File: src/rtl/core_sequencer_if.sv
// Core-to-sequencer signal bundle: memory req/ack handshakes, control-unit qualifiers and
// the sequencer's strobes/status. The sequencer uses the master modport.
interface core_sequencer_if #(
   parameter int CNT_W = 32
);
   logic             imem_req;
   logic             imem_ack;
   logic             dmem_req;
   logic             dmem_ack;
   logic             dmem_we;
   logic             Load;
   logic             Store;
   logic             reg_write;
   logic             illegal;
   logic             instr_valid;
   logic             pc_en;
   logic             rf_we;
   logic             halted;
   logic             bus_err;
   logic [2:0]       state;
   logic [CNT_W-1:0] instret;

   modport master (
      input  imem_ack, dmem_ack, Load, Store, reg_write, illegal,
      output imem_req, dmem_req, dmem_we, instr_valid, pc_en, rf_we,
             halted, bus_err, state, instret
   );

   modport slave (
      output imem_ack, dmem_ack, Load, Store, reg_write, illegal,
      input  imem_req, dmem_req, dmem_we, instr_valid, pc_en, rf_we,
             halted, bus_err, state, instret
   );
endinterface

File: src/rtl/core_sequencer.sv
// Multi-cycle RV32I sequencer: fetch/exec/mem/writeback stepping with req/ack memory
// handshakes, bus-timeout and illegal-instruction halt, and a retired-instruction counter.
//
//   state | meaning
//   ------+---------------------------------------------------------------
//   IDLE  | one cycle after reset release
//   FETCH | imem_req held until imem_ack or timeout
//   EXEC  | decode strobe; commit ALU ops, branch to MEM or HALT
//   MEM   | dmem_req held until dmem_ack or timeout; stores commit here
//   WB    | load writeback and commit
//   HALT  | stopped until reset; bus_err tells timeout from illegal
module core_sequencer #(
   parameter int TIMEOUT = 16,
   parameter int CNT_W   = 32
) (
   input logic               clk,
   input logic               rst,
   core_sequencer_if.master  bus
);
   localparam logic [2:0] S_IDLE  = 3'd0;
   localparam logic [2:0] S_FETCH = 3'd1;
   localparam logic [2:0] S_EXEC  = 3'd2;
   localparam logic [2:0] S_MEM   = 3'd3;
   localparam logic [2:0] S_WB    = 3'd4;
   localparam logic [2:0] S_HALT  = 3'd5;

   localparam int              TMR_W    = (TIMEOUT > 2) ? $clog2(TIMEOUT) : 1;
   localparam logic [TMR_W-1:0] TMR_LOAD = TMR_W'(TIMEOUT - 1);

   logic [2:0]       state_q, state_d;
   logic [TMR_W-1:0] timer_q, timer_d;
   logic             bus_err_q, bus_err_d;
   logic [CNT_W-1:0] instret_q;
   logic             commit;
   logic             tmr_tc;

   // Wait timer counts down from TIMEOUT-1; reaching zero with no ack is the timeout.
   assign tmr_tc = (timer_q == '0);

   always_comb begin
      state_d   = state_q;
      timer_d   = TMR_LOAD;
      bus_err_d = bus_err_q;
      commit    = 1'b0;
      case (state_q)
         S_IDLE:  state_d = S_FETCH;
         S_FETCH: begin
            if (bus.imem_ack) begin
               state_d = S_EXEC;
            end else if (tmr_tc) begin
               state_d   = S_HALT;
               bus_err_d = 1'b1;
            end else begin
               timer_d = timer_q - TMR_W'(1);
            end
         end
         S_EXEC: begin
            if (bus.illegal) begin
               state_d = S_HALT;
            end else if (bus.Load || bus.Store) begin
               state_d = S_MEM;
            end else begin
               commit  = 1'b1;
               state_d = S_FETCH;
            end
         end
         S_MEM: begin
            // Load and Store together behaves as a store.
            if (bus.dmem_ack) begin
               if (bus.Store) begin
                  commit  = 1'b1;
                  state_d = S_FETCH;
               end else begin
                  state_d = S_WB;
               end
            end else if (tmr_tc) begin
               state_d   = S_HALT;
               bus_err_d = 1'b1;
            end else begin
               timer_d = timer_q - TMR_W'(1);
            end
         end
         S_WB: begin
            commit  = 1'b1;
            state_d = S_FETCH;
         end
         S_HALT:  state_d = S_HALT;
         default: state_d = S_IDLE;
      endcase
   end

   always_ff @(posedge clk or negedge rst) begin
      if (!rst) begin
         state_q   <= S_IDLE;
         timer_q   <= '0;
         bus_err_q <= 1'b0;
         instret_q <= '0;
      end else begin
         state_q   <= state_d;
         timer_q   <= timer_d;
         bus_err_q <= bus_err_d;
         if (commit) begin
            instret_q <= instret_q + CNT_W'(1);
         end
      end
   end

   assign bus.imem_req    = (state_q == S_FETCH);
   assign bus.dmem_req    = (state_q == S_MEM);
   assign bus.dmem_we     = (state_q == S_MEM) && bus.Store;
   assign bus.instr_valid = (state_q == S_EXEC);
   assign bus.pc_en       = commit;
   assign bus.rf_we       = commit && ((state_q == S_WB) || ((state_q == S_EXEC) && bus.reg_write));
   assign bus.halted      = (state_q == S_HALT);
   assign bus.bus_err     = bus_err_q;
   assign bus.state       = state_q;
   assign bus.instret     = instret_q;
endmodule

File: src/flat_wrapper.sv
// flat-port wrapper written by rule: the top's interface ports become plain ports
module core_sequencer_flat 
#(
   parameter int TIMEOUT = 16,
   parameter int CNT_W   = 32
)
  (clk, rst, bus_imem_ack, bus_dmem_ack, bus_Load, bus_Store, bus_reg_write, bus_illegal, bus_imem_req, bus_dmem_req, bus_dmem_we, bus_instr_valid, bus_pc_en, bus_rf_we, bus_halted, bus_bus_err, bus_state, bus_instret);
  core_sequencer_if #(.CNT_W(CNT_W)) bus_i ();
  input logic clk;
  input logic rst;
  input wire logic [$bits(bus_i.imem_ack)-1:0] bus_imem_ack;
  input wire logic [$bits(bus_i.dmem_ack)-1:0] bus_dmem_ack;
  input wire logic [$bits(bus_i.Load)-1:0] bus_Load;
  input wire logic [$bits(bus_i.Store)-1:0] bus_Store;
  input wire logic [$bits(bus_i.reg_write)-1:0] bus_reg_write;
  input wire logic [$bits(bus_i.illegal)-1:0] bus_illegal;
  output wire logic [$bits(bus_i.imem_req)-1:0] bus_imem_req;
  output wire logic [$bits(bus_i.dmem_req)-1:0] bus_dmem_req;
  output wire logic [$bits(bus_i.dmem_we)-1:0] bus_dmem_we;
  output wire logic [$bits(bus_i.instr_valid)-1:0] bus_instr_valid;
  output wire logic [$bits(bus_i.pc_en)-1:0] bus_pc_en;
  output wire logic [$bits(bus_i.rf_we)-1:0] bus_rf_we;
  output wire logic [$bits(bus_i.halted)-1:0] bus_halted;
  output wire logic [$bits(bus_i.bus_err)-1:0] bus_bus_err;
  output wire logic [$bits(bus_i.state)-1:0] bus_state;
  output wire logic [$bits(bus_i.instret)-1:0] bus_instret;
  assign bus_i.imem_ack = bus_imem_ack;
  assign bus_i.dmem_ack = bus_dmem_ack;
  assign bus_i.Load = bus_Load;
  assign bus_i.Store = bus_Store;
  assign bus_i.reg_write = bus_reg_write;
  assign bus_i.illegal = bus_illegal;
  assign bus_imem_req = bus_i.imem_req;
  assign bus_dmem_req = bus_i.dmem_req;
  assign bus_dmem_we = bus_i.dmem_we;
  assign bus_instr_valid = bus_i.instr_valid;
  assign bus_pc_en = bus_i.pc_en;
  assign bus_rf_we = bus_i.rf_we;
  assign bus_halted = bus_i.halted;
  assign bus_bus_err = bus_i.bus_err;
  assign bus_state = bus_i.state;
  assign bus_instret = bus_i.instret;
  core_sequencer #(.TIMEOUT(TIMEOUT), .CNT_W(CNT_W)) u_core (.clk(clk), .rst(rst), .bus(bus_i));
endmodule
File: config.mk
export PLATFORM = asap7
export DESIGN_NAME = core_sequencer_flat
export DESIGN_NICKNAME = d
export VERILOG_FILES = /design/src/rtl/core_sequencer_if.sv /design/src/rtl/core_sequencer.sv /design/src/flat_wrapper.sv
export SDC_FILE = /design/constraint.sdc
export NUM_CORES = 1
export LEC_CHECK = 0
export BUFFER_PORTS_ARGS = -buffer_cell BUFx2_ASAP7_75t_R
export CAP_MARGIN = 30
export CORE_MARGIN = 2
export CORE_UTILIZATION = 51
export CORNER = TC
export CTS_CLUSTER_DIAMETER = 25
export DETAILED_ROUTE_END_ITERATION = 6
export PLACE_DENSITY = 0.76
export SYNTH_ARGS = -nofsm -noshare
export SYNTH_HDL_FRONTEND = slang
export SYNTH_SLANG_ARGS = --single-unit
File: constraint.sdc
# times in ps, capacitances in fF
create_clock -name clk -period 640 [get_ports clk]
set_input_delay 96 -clock clk [delete_from_list [all_inputs] [get_ports clk]]
set_output_delay 96 -clock clk [all_outputs]
set_load 2 [all_outputs]
# Yosys cells after proc, flatten, opt, wreduce, memory -nomap -nowiden
# Index checks and enable logic that the tools add are counted.
op_classes:
  eq_ne: 7
  n_reduce_logical: 10
  add_sub_neg: 2
  n_mux: 20
op_table:
  columns: ["operator", "count"]
  rows:
  - ["$add 32x1->32 const B", 1]
  - ["$mux 3", 5]
  - ["$pmux 3 s5", 1]
  - ["$mux 4", 3]
  - ["$pmux 4 s2", 1]
  - ["$mux 1", 7]
  - ["$eq 3x2->1 const B", 2]
  - ["$eq 3x3->1 const B", 2]
  - ["$logic_not 4->1", 1]
  - ["$ne 2x2->1 const B", 2]
  - ["$sub 4x1->4 const B", 1]
  - ["$eq 3x1->1 const B", 1]
  - ["$logic_and 1x1->1", 3]
  - ["$logic_not 3->1", 1]
  - ["$pmux 1 s3", 1]
  - ["$reduce_and 3->1", 1]
  - ["$logic_or 1x1->1", 2]
  - ["$mux 2", 1]
  - ["$pmux 1 s2", 1]
  - ["$reduce_bool 2->1", 1]
  - ["$reduce_or 2->1", 1]
totals:
  input_bits: 8
  elab_cells: 43
  regBits: 40
  output_inout_bits: 43

# Depth between registers and ports, before layout
# Gate-level depths: netlist of run 1.
depth:
  depth_word: 5
  mapped_depth: 7
  ltp_nobuf: 5

# Worst setup path before layout of run 1
# OpenSTA, ideal clock, no wires.
synth_timing:
  path_type: "input port to output port"
  startpoint: "input bus_illegal"
  endpoint: "output bus_pc_en"
  cell_stages: 5
  setup_slack_ps: 279.3
  n_path_buf: 1
  required_time_ps: 544.0
  arrival_time_ps: 264.7
  cell_sequence: "OR3x1 > OR4x1 > OA211x2 > BUFx2 > INVx1"
synth_between:
  elab_chain_len: 2
synth_lines:
  columns: ["item", "line", "text"]
  rows:
  - ["from (decl)", "flat_wrapper.sv:16", "input wire logic [$bits(bus_i.illegal)-1:0] bus_illegal;"]
  - ["$mux 1", "core_sequencer.sv:58", "if (bus.illegal) begin"]
  - ["$pmux 1 s3", "core_sequencer.sv:45", "case (state_q)"]
  - ["to (decl)", "flat_wrapper.sv:21", "output wire logic [$bits(bus_i.pc_en)-1:0] bus_pc_en;"]
# Every way passes these cells.

# Worst setup path after layout of run 1
layout_timing:
  startpoint: "register u_core.state_q[2] (netlist: u_core.bus.state[2])"
  endpoint: "output bus_pc_en"
layout_between:
  elab_chain_len: 2
  elab_cells_between_ends: 4
  cone_classes: "3 x eq/ne; 1 x mux"
layout_lines:
  columns: ["item", "line", "text"]
  rows:
  - ["from (decl)", "core_sequencer.sv:30", "logic [2:0] state_q, state_d;"]
  - ["from (signal assigned)", "core_sequencer.sv:99", "state_q <= state_d;"]
  - ["$eq 3x3->1 / $eq 3x2->1 (equally long branches)", "core_sequencer.sv:45", null]
  - ["$pmux 1 s3 *", "core_sequencer.sv:45", null]
# Every way passes the cells marked *; elsewhere a longest branch is shown, timed or not.

==> impl_metrics.env, run 1 <==
export IMPL_status="finished, final reports clean"
export IMPL_slew_headroom_pct=45.3
export IMPL_grt_pass1_wl_um=1070
export IMPL_drive_gt1_share_pct=34.7
export IMPL_crit_required_ps=544
export IMPL_syn_area_um2=32.7
export IMPL_final_common_cell="BUFx2"
export IMPL_cts_hold_buffers=0
export IMPL_postCtsSetupRepairBufs=0
export IMPL_synthArstFlopShare_pct=100
export IMPL_power_density_mw_per_mm2=5400
export IMPL_via_count=2326
export IMPL_cts_root_buf="BUFx2"
export IMPL_cp_arrival_ps=354
export IMPL_cts_clk_slew_worst_paths_ps=34
export IMPL_grt_overflow_total=0
export IMPL_layout_area_overhead_vs_synth_pct=21.5
export IMPL_critPathTopFamily="buffers and inverters"
export IMPL_grt_usage_pct=5.57
export IMPL_fill_cells=354
export IMPL_finalSetupTns_ps=0
export IMPL_layout_common_cells="55 x BUFx2, 44 x INVx1, 40 x DFFASRHQNx1, 40 x TIEHIx1, 31 x XNOR2x2"
export IMPL_max_stage_delay_ps=82
export IMPL_gp_congestion=0.547
export IMPL_ys_warn_count=1
export IMPL_synthFlopType="DFFASRHQNx1"
export IMPL_worst_slew_pin_slew_ps=175
export IMPL_drv_cap=0
export IMPL_insertion_delay_ps=53
export IMPL_yosysSeqAreaShare_pct=46.4
export IMPL_fin_skew_ps=4.68
export IMPL_dr_pass1_iters=4
export IMPL_min_period_over_period_pct=70.4
export IMPL_grt_max_degree=41
export IMPL_cp_depth=5
export IMPL_cts_tree="done"
export IMPL_htree_levels=2
export IMPL_dpl_hpwl_um=505
export IMPL_leakagePower_nw=32.6
export IMPL_wl_m3_um=330
export IMPL_io_pins=51
export IMPL_maxSlewViolCount=0
export IMPL_wl_m4_um=73
export IMPL_finalSetupViolations=0
export IMPL_multi_input_area_um2=14.8
export IMPL_r2r_setup_slack_ps=272
export IMPL_first_iter_violations=101
export IMPL_r2r_cells=5
export IMPL_critPathSlowestCell="OA211x2"
export IMPL_ir_drop_mv=1.17
export IMPL_cts_resized=0
export IMPL_hold_path_class="reg -> reg"
export IMPL_coreArea_um2=62.2
export IMPL_final_nets=316
export IMPL_grt_pass1_vias=2193
export IMPL_end_kind="output pin"
export IMPL_cp_max_fo=33
export IMPL_hold_viol=0
export IMPL_min_period_ps=450
export IMPL_holdWs_ps=54.3
export IMPL_syn_area_per_cell_um2=0.148
export IMPL_rr_startpoint="u_core.bus.instret[1]"
export IMPL_port_buffers=50
export IMPL_crit_type="reg -> out"
export IMPL_critPathLaunchType="flop"
export IMPL_netlist_instances=220
export IMPL_drc=0
export IMPL_die_area_um2=144
export IMPL_fmax_mhz=2220
export IMPL_initial_core_util_pct=52.5
export IMPL_crit_path_start="u_core.bus.state[2]"
export IMPL_path_cells="INVx1 > OR4x1 > OA211x2 > INVx1 > BUFx2"
export IMPL_num_rows=29
export IMPL_critPathMostFrequentCell="INVx1"
export IMPL_seq_area_um2=15.2
export IMPL_synth_cell_types=26
export IMPL_wl_um=653
export IMPL_rsz0062_at_grt="false"
export IMPL_crit_buf_inv=3
export IMPL_die_h_um=12.0
export IMPL_yosys_register_bits=40
export IMPL_topRoutingLayerUsed="M5"
export IMPL_endpoint="bus_pc_en"
export IMPL_ant_nets=0
export IMPL_die_width_um=12.0
export IMPL_routedWlPerCell_um=1.78
export IMPL_diodes=0
export IMPL_r2r_end="u_core.bus.instret[22]"
export IMPL_wl_m2_um=220
export IMPL_numCtsBuffers=5
export IMPL_cts_sinks=40
export IMPL_post_drt_via_cell_ratio=6.36
export IMPL_cts_path_max_buffers=2
## power by group
| group | switching [W] | leakage [nW] | internal (W) |
|---|---|---|---|
| Clock | 0.0000224 | 0.819 | 0.0000184 |
| Combinational | 0.0000445 | 24.1 | 0.0000363 |
| Sequential | 0.0000133 | 7.78 | 0.0000795 |
| Total | 0.0000802 | 32.6 | 0.000134 |
## worst reg2reg max path: cells and delay by family (launching register included)
family | cells | stage delay [ps]
XOR/XNOR | 1 | 14
flip-flops | 1 | 84
AND/OR/NAND/NOR | 4 | 253
## per-layer routing
| layer | vias up | GRT usage [%] |
|---|---|---|
| M1 | 876 | - |
| M2 | 1239 | 11.3 |
| M3 | 172 | 11.4 |
| M4 | 39 | 2.21 |
| M5 | 0 | 2.19 |
| M6 | 0 | 0 |
| M7 | - | 0 |
## Yosys cell counts (2+ instances only)
| master | n | area, µm² |
|---|---|---|
| OR4x1 | 23 | 2.35 |
| AND2x2 | 6 | 0.525 |
| OR2x2 | 6 | 0.525 |
| XNOR2x2 | 31 | 4.97 |
| AOI22x1 | 2 | 0.292 |
| OA21x2 | 2 | 0.204 |
| OR5x1 | 13 | 1.52 |
| INVx1 | 44 | 1.92 |
| NOR3x1 | 2 | 0.321 |
| OR3x1 | 15 | 1.31 |
| BUFx2 | 6 | 0.437 |
| OAI21x1 | 2 | 0.233 |
| OR4x2 | 2 | 0.233 |
| AND3x1 | 5 | 0.437 |
| AO32x1 | 2 | 0.233 |
| AO21x1 | 2 | 0.175 |
| DFFASRHQNx1 | 40 | 15.2 |
| OA211x2 | 2 | 0.233 |
| NAND2x1 | 2 | 0.175 |
| NOR2x1 | 6 | 0.525 |
| BUFx6f | 2 | 0.292 |
## worst min path at each step
stage                        from            endpoint  slack (ps)  cells past startpoint
3_5_place_dp   u_core.bus.bus_err  u_core.bus.bus_err          56                      1
3_3_place_gp   u_core.bus.bus_err  u_core.bus.bus_err          55                      1
6_report       u_core.bus.bus_err  u_core.bus.bus_err          54                      1
5_1_grt        u_core.bus.bus_err  u_core.bus.bus_err          57                      1
4_1_cts        u_core.bus.bus_err  u_core.bus.bus_err          55                      1
2_1_floorplan  u_core.bus.bus_err  u_core.bus.bus_err          54                      1
## through the flow
step / instances / worst slack (ps) / total power (W) / util, % / instance area (µm²)
finish: 366 / 190 / 0.000214 / 63.9 / 39.7
global route: 366 / 177 / 0.000222 / 63.9 / 39.7
CTS: 366 / 194 / 0.000216 / 63.9 / 39.7
global placement: 359 / 225 / 0.000175 / 62.7 / 39.0
floorplan: 259 / 279 / 0.000157 / - / 34.4
detailed placement: 359 / 222 / 0.000176 / 62.7 / 39.0
## area by class of cell
type / instances / area share, %
clock buffer: 7 / 1.80
inverter: 44 / 4.85
timing repair buffer: 50 / 9.18
multi-input combinational: 127 / 37.3
tap: 58 / 4.26
tie: 40 / 4.41
sequential: 40 / 38.2
## sequential cells by signal, indices dropped and copies added, names as in the netlist
register / count
u_core.bus.bus_err: 1
u_core.bus.state: 3
u_core.bus.instret: 32
u_core.timer_q: 4
## cells by family after synthesis
kind of cell | after synthesis | share of synthesized area (%)
AOI/OAI and AO/OA | 14 | 5.00
xor gates and xnor gates | 32 | 15.8
buffers and inverters | 52 | 8.13
DFF | 40 | 46.4
other | 1 | 0.134
and+or+nand+nor | 81 | 24.6
Power figures use the tool's default switching activity.
==> run 2, diff against run 1 <==
- CORE_UTILIZATION: 51 -> 50
- PLACE_DENSITY: 0.76 -> 0.77
- clock period: 640 -> 390 ps (I/O delays scaled with it)
==> impl_metrics.env, run 2 (synthesis results as in run 1) <==
export IMPL_drv_cap=0
export IMPL_grt_pass1_wl_um=1090
export IMPL_fin_skew_ps=4.69
export IMPL_end_kind="output pin"
export IMPL_cp_arrival_ps=313
export IMPL_crit_type="reg -> out"
export IMPL_via_count=2411
export IMPL_cts_path_max_buffers=2
export IMPL_grt_max_degree=41
export IMPL_cts_hold_buffers=0
export IMPL_power_density_mw_per_mm2=8860
export IMPL_gp_congestion=0.535
export IMPL_cts_root_buf="BUFx2"
export IMPL_topRoutingLayerUsed="M5"
export IMPL_wl_um=667
export IMPL_cts_tree="done"
export IMPL_total_power_w=0.000355
export IMPL_num_rows=29
export IMPL_wl_m2_um=237
export IMPL_r2r_setup_slack_ps=46
export IMPL_grt_pass1_vias=2285
export IMPL_ant_nets=0
export IMPL_insertion_delay_ps=54
export IMPL_layout_area_overhead_vs_synth_pct=22.6
export IMPL_first_iter_violations=76
export IMPL_postCtsSetupRepairBufs=0
export IMPL_min_period_over_period_pct=95.2
export IMPL_r2r_cells=5
export IMPL_htree_levels=2
export IMPL_drc=0
export IMPL_drive_gt1_share_pct=36.1
export IMPL_r2r_end="u_core.bus.instret[22]"
export IMPL_initial_core_util_pct=52.2
export IMPL_die_width_um=12.1
export IMPL_die_h_um=12.1
export IMPL_rr_startpoint="u_core.bus.instret[0]"
export IMPL_max_stage_delay_ps=80
export IMPL_maxSlewViolCount=0
export IMPL_path_cells="INVx2 > OR4x1 > OA211x2 > INVx1 > BUFx2"
export IMPL_wl_m4_um=63
export IMPL_final_common_cell="BUFx2"
export IMPL_fmax_mhz=2690
export IMPL_crit_required_ps=332
export IMPL_finalSetupViolations=0
export IMPL_port_buffers=50
export IMPL_hold_path_class="in -> async"
export IMPL_final_nets=320
export IMPL_grt_usage_pct=5.59
export IMPL_cp_max_fo=16
export IMPL_leakagePower_nw=33.2
export IMPL_die_area_um2=146
export IMPL_fin_util_pct=64.0
export IMPL_rsz0062_at_grt="false"
export IMPL_critPathLaunchType="flop"
export IMPL_cts_sinks=40
export IMPL_status="finished, final reports clean"
export IMPL_crit_buf_inv=3
export IMPL_critPathTopFamily="flip-flops"
export IMPL_diodes=0
export IMPL_ir_drop_mv=2.22
export IMPL_dpl_hpwl_um=491
export IMPL_numCtsBuffers=5
export IMPL_critPathSlowestCell="DFFASRHQNx1"
export IMPL_coreArea_um2=62.6
export IMPL_grt_overflow_total=0
export IMPL_place_inst=362
export IMPL_dr_pass1_iters=4
export IMPL_finalSetupTns_ps=0
export IMPL_worst_slew_pin_slew_ps=185
export IMPL_largest_register_ffs=32
export IMPL_wl_m3_um=339
export IMPL_slew_headroom_pct=42.3
export IMPL_io_pins=51
export IMPL_holdWs_ps=26.8
export IMPL_layout_common_cells="57 x BUFx2, 43 x INVx1, 40 x DFFASRHQNx1, 40 x TIEHIx1, 31 x XNOR2x2"
export IMPL_routedWlPerCell_um=1.80
export IMPL_instances_no_fill=371
export IMPL_hold_viol=0
export IMPL_min_period_ps=371
export IMPL_post_drt_via_cell_ratio=6.50
export IMPL_cts_clk_slew_worst_paths_ps=35
[run 2: cell type report]
class / instances / area, µm²
sequential: 40 / 15.2
clock buffer: 8 / 0.685
tap: 58 / 1.69
timing repair buffer: 53 / 3.91
fill: 340 / 22.5
tie: 40 / 1.75
inverter: 44 / 1.94
multi-input combinational: 128 / 14.9
[run 2: timing repair]
action | in CTS | in global routing
gates cloned | 1 | 0
setup endpoints to repair | 1 | 1
gates resized for setup | 0 | 1
pin swaps | 1 | 0
[run 2: stage by stage]
step                      setup slack (ps)  instance area, µm²
final                                 18.5                40.1
after global routing                  5.42                40.1
after CTS                             8.91                40.0
after detailed placement              45.5                39.2
after global placement                48.3                39.2
after floorplan                       46.8                34.4
[run 2: worst max path at each step]
stage                          startpoint  cells past startpoint  slack (ps)                endpoint
floorplan           u_core.bus.instret[0]                      7          47  u_core.bus.instret[22]
global placement                bus_Store                      6          48  u_core.bus.instret[12]
detailed placement              bus_Store                      6          45  u_core.bus.instret[27]
CTS                   u_core.bus.state[2]                      5           9               bus_pc_en
global route          u_core.bus.state[2]                      5           5               bus_pc_en
finish                u_core.bus.state[2]                      5          19               bus_pc_en
[run 2: report_power, final]
group          switching [W]  internal (W)
Combinational      0.0000750     0.0000629
Clock              0.0000383     0.0000266
Sequential         0.0000216      0.000130
Total               0.000135      0.000220
[run 2: worst register-to-register path, stage by stage, from the launching register on]
cell and delay (ps):
DFFASRHQNx1 83, OR4x1 68, OR3x1 42, OR5x1 62, OR5x1 57, XNOR2x1 14
[run 2: layer usage]
metal | global-route usage [%] | vias up
M7 | 0 | -
M1 | - | 888
M3 | 11.5 | 153
M5 | 1.63 | 0
M2 | 11.8 | 1333
M6 | 0 | 0
M4 | 2.20 | 37
==> run 3, diff against run 2 <==
- RECOVER_POWER: unset -> 100
==> impl_metrics.env, run 3 (synthesis results as in run 1) <==
export IMPL_status="finished, final reports clean"
export IMPL_p_comb_share_pct=38.7
export IMPL_path_cells="INVx2 > OR4x1 > OA211x2 > INVx1 > BUFx2"
export IMPL_final_nets=320
export IMPL_diodes=0
export IMPL_power_frac_clock_pct=18.3
export IMPL_endpoint="bus_pc_en"
export IMPL_ir_drop_mv=2.22
export IMPL_grt_pass1_wl_um=1090
export IMPL_routedWlPerCell_um=1.80
export IMPL_cp_max_fo=16
export IMPL_cts_tree="done"
export IMPL_io_pins=51
export IMPL_crit_path_start="u_core.bus.state[2]"
export IMPL_rr_startpoint="u_core.bus.instret[0]"
export IMPL_hold_path_class="in -> async"
export IMPL_insertion_delay_ps=54
export IMPL_power_density_mw_per_mm2=8850
export IMPL_finalSetupViolations=0
export IMPL_grt_usage_pct=5.59
export IMPL_fmax_mhz=2710
export IMPL_swShare_pct=38.1
export IMPL_die_h_um=12.1
export IMPL_leakagePower_nw=33.1
export IMPL_end_kind="output pin"
export IMPL_via_count=2421
export IMPL_intPower_w=0.000219
export IMPL_largest_register_ffs=32
export IMPL_coreArea_um2=62.6
export IMPL_wl_um=668
export IMPL_r2r_end="u_core.bus.instret[22]"
export IMPL_cp_arrival_ps=311
export IMPL_r2r_cells=5
export IMPL_grt_max_degree=41
export IMPL_critPathTopFamily="flip-flops"
export IMPL_p_switching_w=0.000135
export IMPL_die_width_um=12.1
export IMPL_worst_slew_pin_slew_ps=184
export IMPL_critPathSlowestCell="DFFASRHQNx1"
export IMPL_final_cell_area_um2=40.0
export IMPL_crit_required_ps=332
export IMPL_placed_area_um2=39.2
export IMPL_seqPwrFrac_pct=42.9
export IMPL_cts_path_max_buffers=2
export IMPL_min_period_over_period_pct=94.6
export IMPL_die_area_um2=146
export IMPL_cts_sinks=40
export IMPL_grt_overflow_total=0
export IMPL_drive_gt1_share_pct=36.1
export IMPL_port_buffers=50
export IMPL_min_period_ps=369
export IMPL_dpl_hpwl_um=491
export IMPL_num_rows=29
export IMPL_max_stage_delay_ps=80
export IMPL_numCtsBuffers=5
export IMPL_maxSlewViolCount=0
export IMPL_grt_pass1_vias=2285
export IMPL_cts_root_buf="BUFx2"
export IMPL_r2r_setup_slack_ps=46
export IMPL_total_power_w=0.000354
export IMPL_dr_pass1_iters=2
export IMPL_postCtsSetupRepairBufs=0
export IMPL_crit_buf_inv=3
export IMPL_drv_cap=0
export IMPL_ant_nets=0
export IMPL_initial_core_util_pct=52.2
export IMPL_gp_congestion=0.535
export IMPL_fin_skew_ps=4.96
export IMPL_rsz0062_at_grt="false"
export IMPL_finalSetupTns_ps=0
export IMPL_htree_levels=2
export IMPL_slew_headroom_pct=42.5
export IMPL_post_drt_via_cell_ratio=6.53
export IMPL_layout_common_cells="60 x BUFx2, 43 x INVx1, 40 x DFFASRHQNx1, 40 x TIEHIx1, 31 x XNOR2x2"
export IMPL_final_common_cell="BUFx2"
export IMPL_drc=0
export IMPL_cts_clk_slew_worst_paths_ps=35
export IMPL_cp_depth=5
export IMPL_first_iter_violations=100
export IMPL_critPathLaunchType="flop"
export IMPL_crit_type="reg -> out"
export IMPL_hold_viol=0
export IMPL_layout_area_overhead_vs_synth_pct=22.5
[run 3: power groups by stage]
stage                     Combinational (W)  Sequential (W)   Clock, W
after global routing               0.000146        0.000154  0.0000697
after detailed placement           0.000137        0.000156          0
after CTS                          0.000140        0.000152  0.0000649
after floorplan                    0.000107        0.000151          0
after global placement             0.000136        0.000155          0
final                              0.000137        0.000152  0.0000650
[run 3: what timing repair did]
item,in CTS,in global routing
hold buffers,0,0
gates resized for setup,0,1
gates cloned,1,0
endpoints found under the setup margin,1,1
pin swaps,1,0
[run 3: layout make-up]
cell class              count  area (µm²)
well taps                  58        1.69
flip-flops and latches     40        15.2
clock buffers               8       0.685
multi-input cells         128        14.9
fillers                   338        22.6
inverters                  44        1.94
repair buffers             53        3.86
tie cells                  40        1.75
[run 3: stage by stage]
step	worst slack (ps)	hold WS (ps)	util (%)	instances
finish	21.0	26.8	63.9	371
global route	5.42	25.0	63.9	371
CTS	8.91	29.0	64.0	371
detailed placement	45.5	57.5	62.7	362
global placement	48.3	56.1	62.7	362
floorplan	46.8	37.3	-	259
[run 3: routing by layer]
metal / global-route usage [%] / wire [µm] / vias up
M5: 1.63 / 26 / 0
M6: 0 / 0 / 0
M3: 11.5 / 342 / 164
M4: 2.20 / 66 / 37
M2: 11.8 / 232 / 1332
M1: - / - / 888
M7: 0 / 0 / -
[run 3: how the worst min path moves through the flow]
stage | cells past startpoint | endpoint | slack, ps
4_1_cts | 2 | u_core.bus.state[1] | 29
5_1_grt | 2 | u_core.bus.state[1] | 25
3_3_place_gp | 1 | u_core.bus.bus_err | 56
6_report | 1 | u_core.bus.instret[31] | 27
3_5_place_dp | 1 | u_core.bus.bus_err | 58
2_1_floorplan | 0 | u_core.bus.bus_err | 37
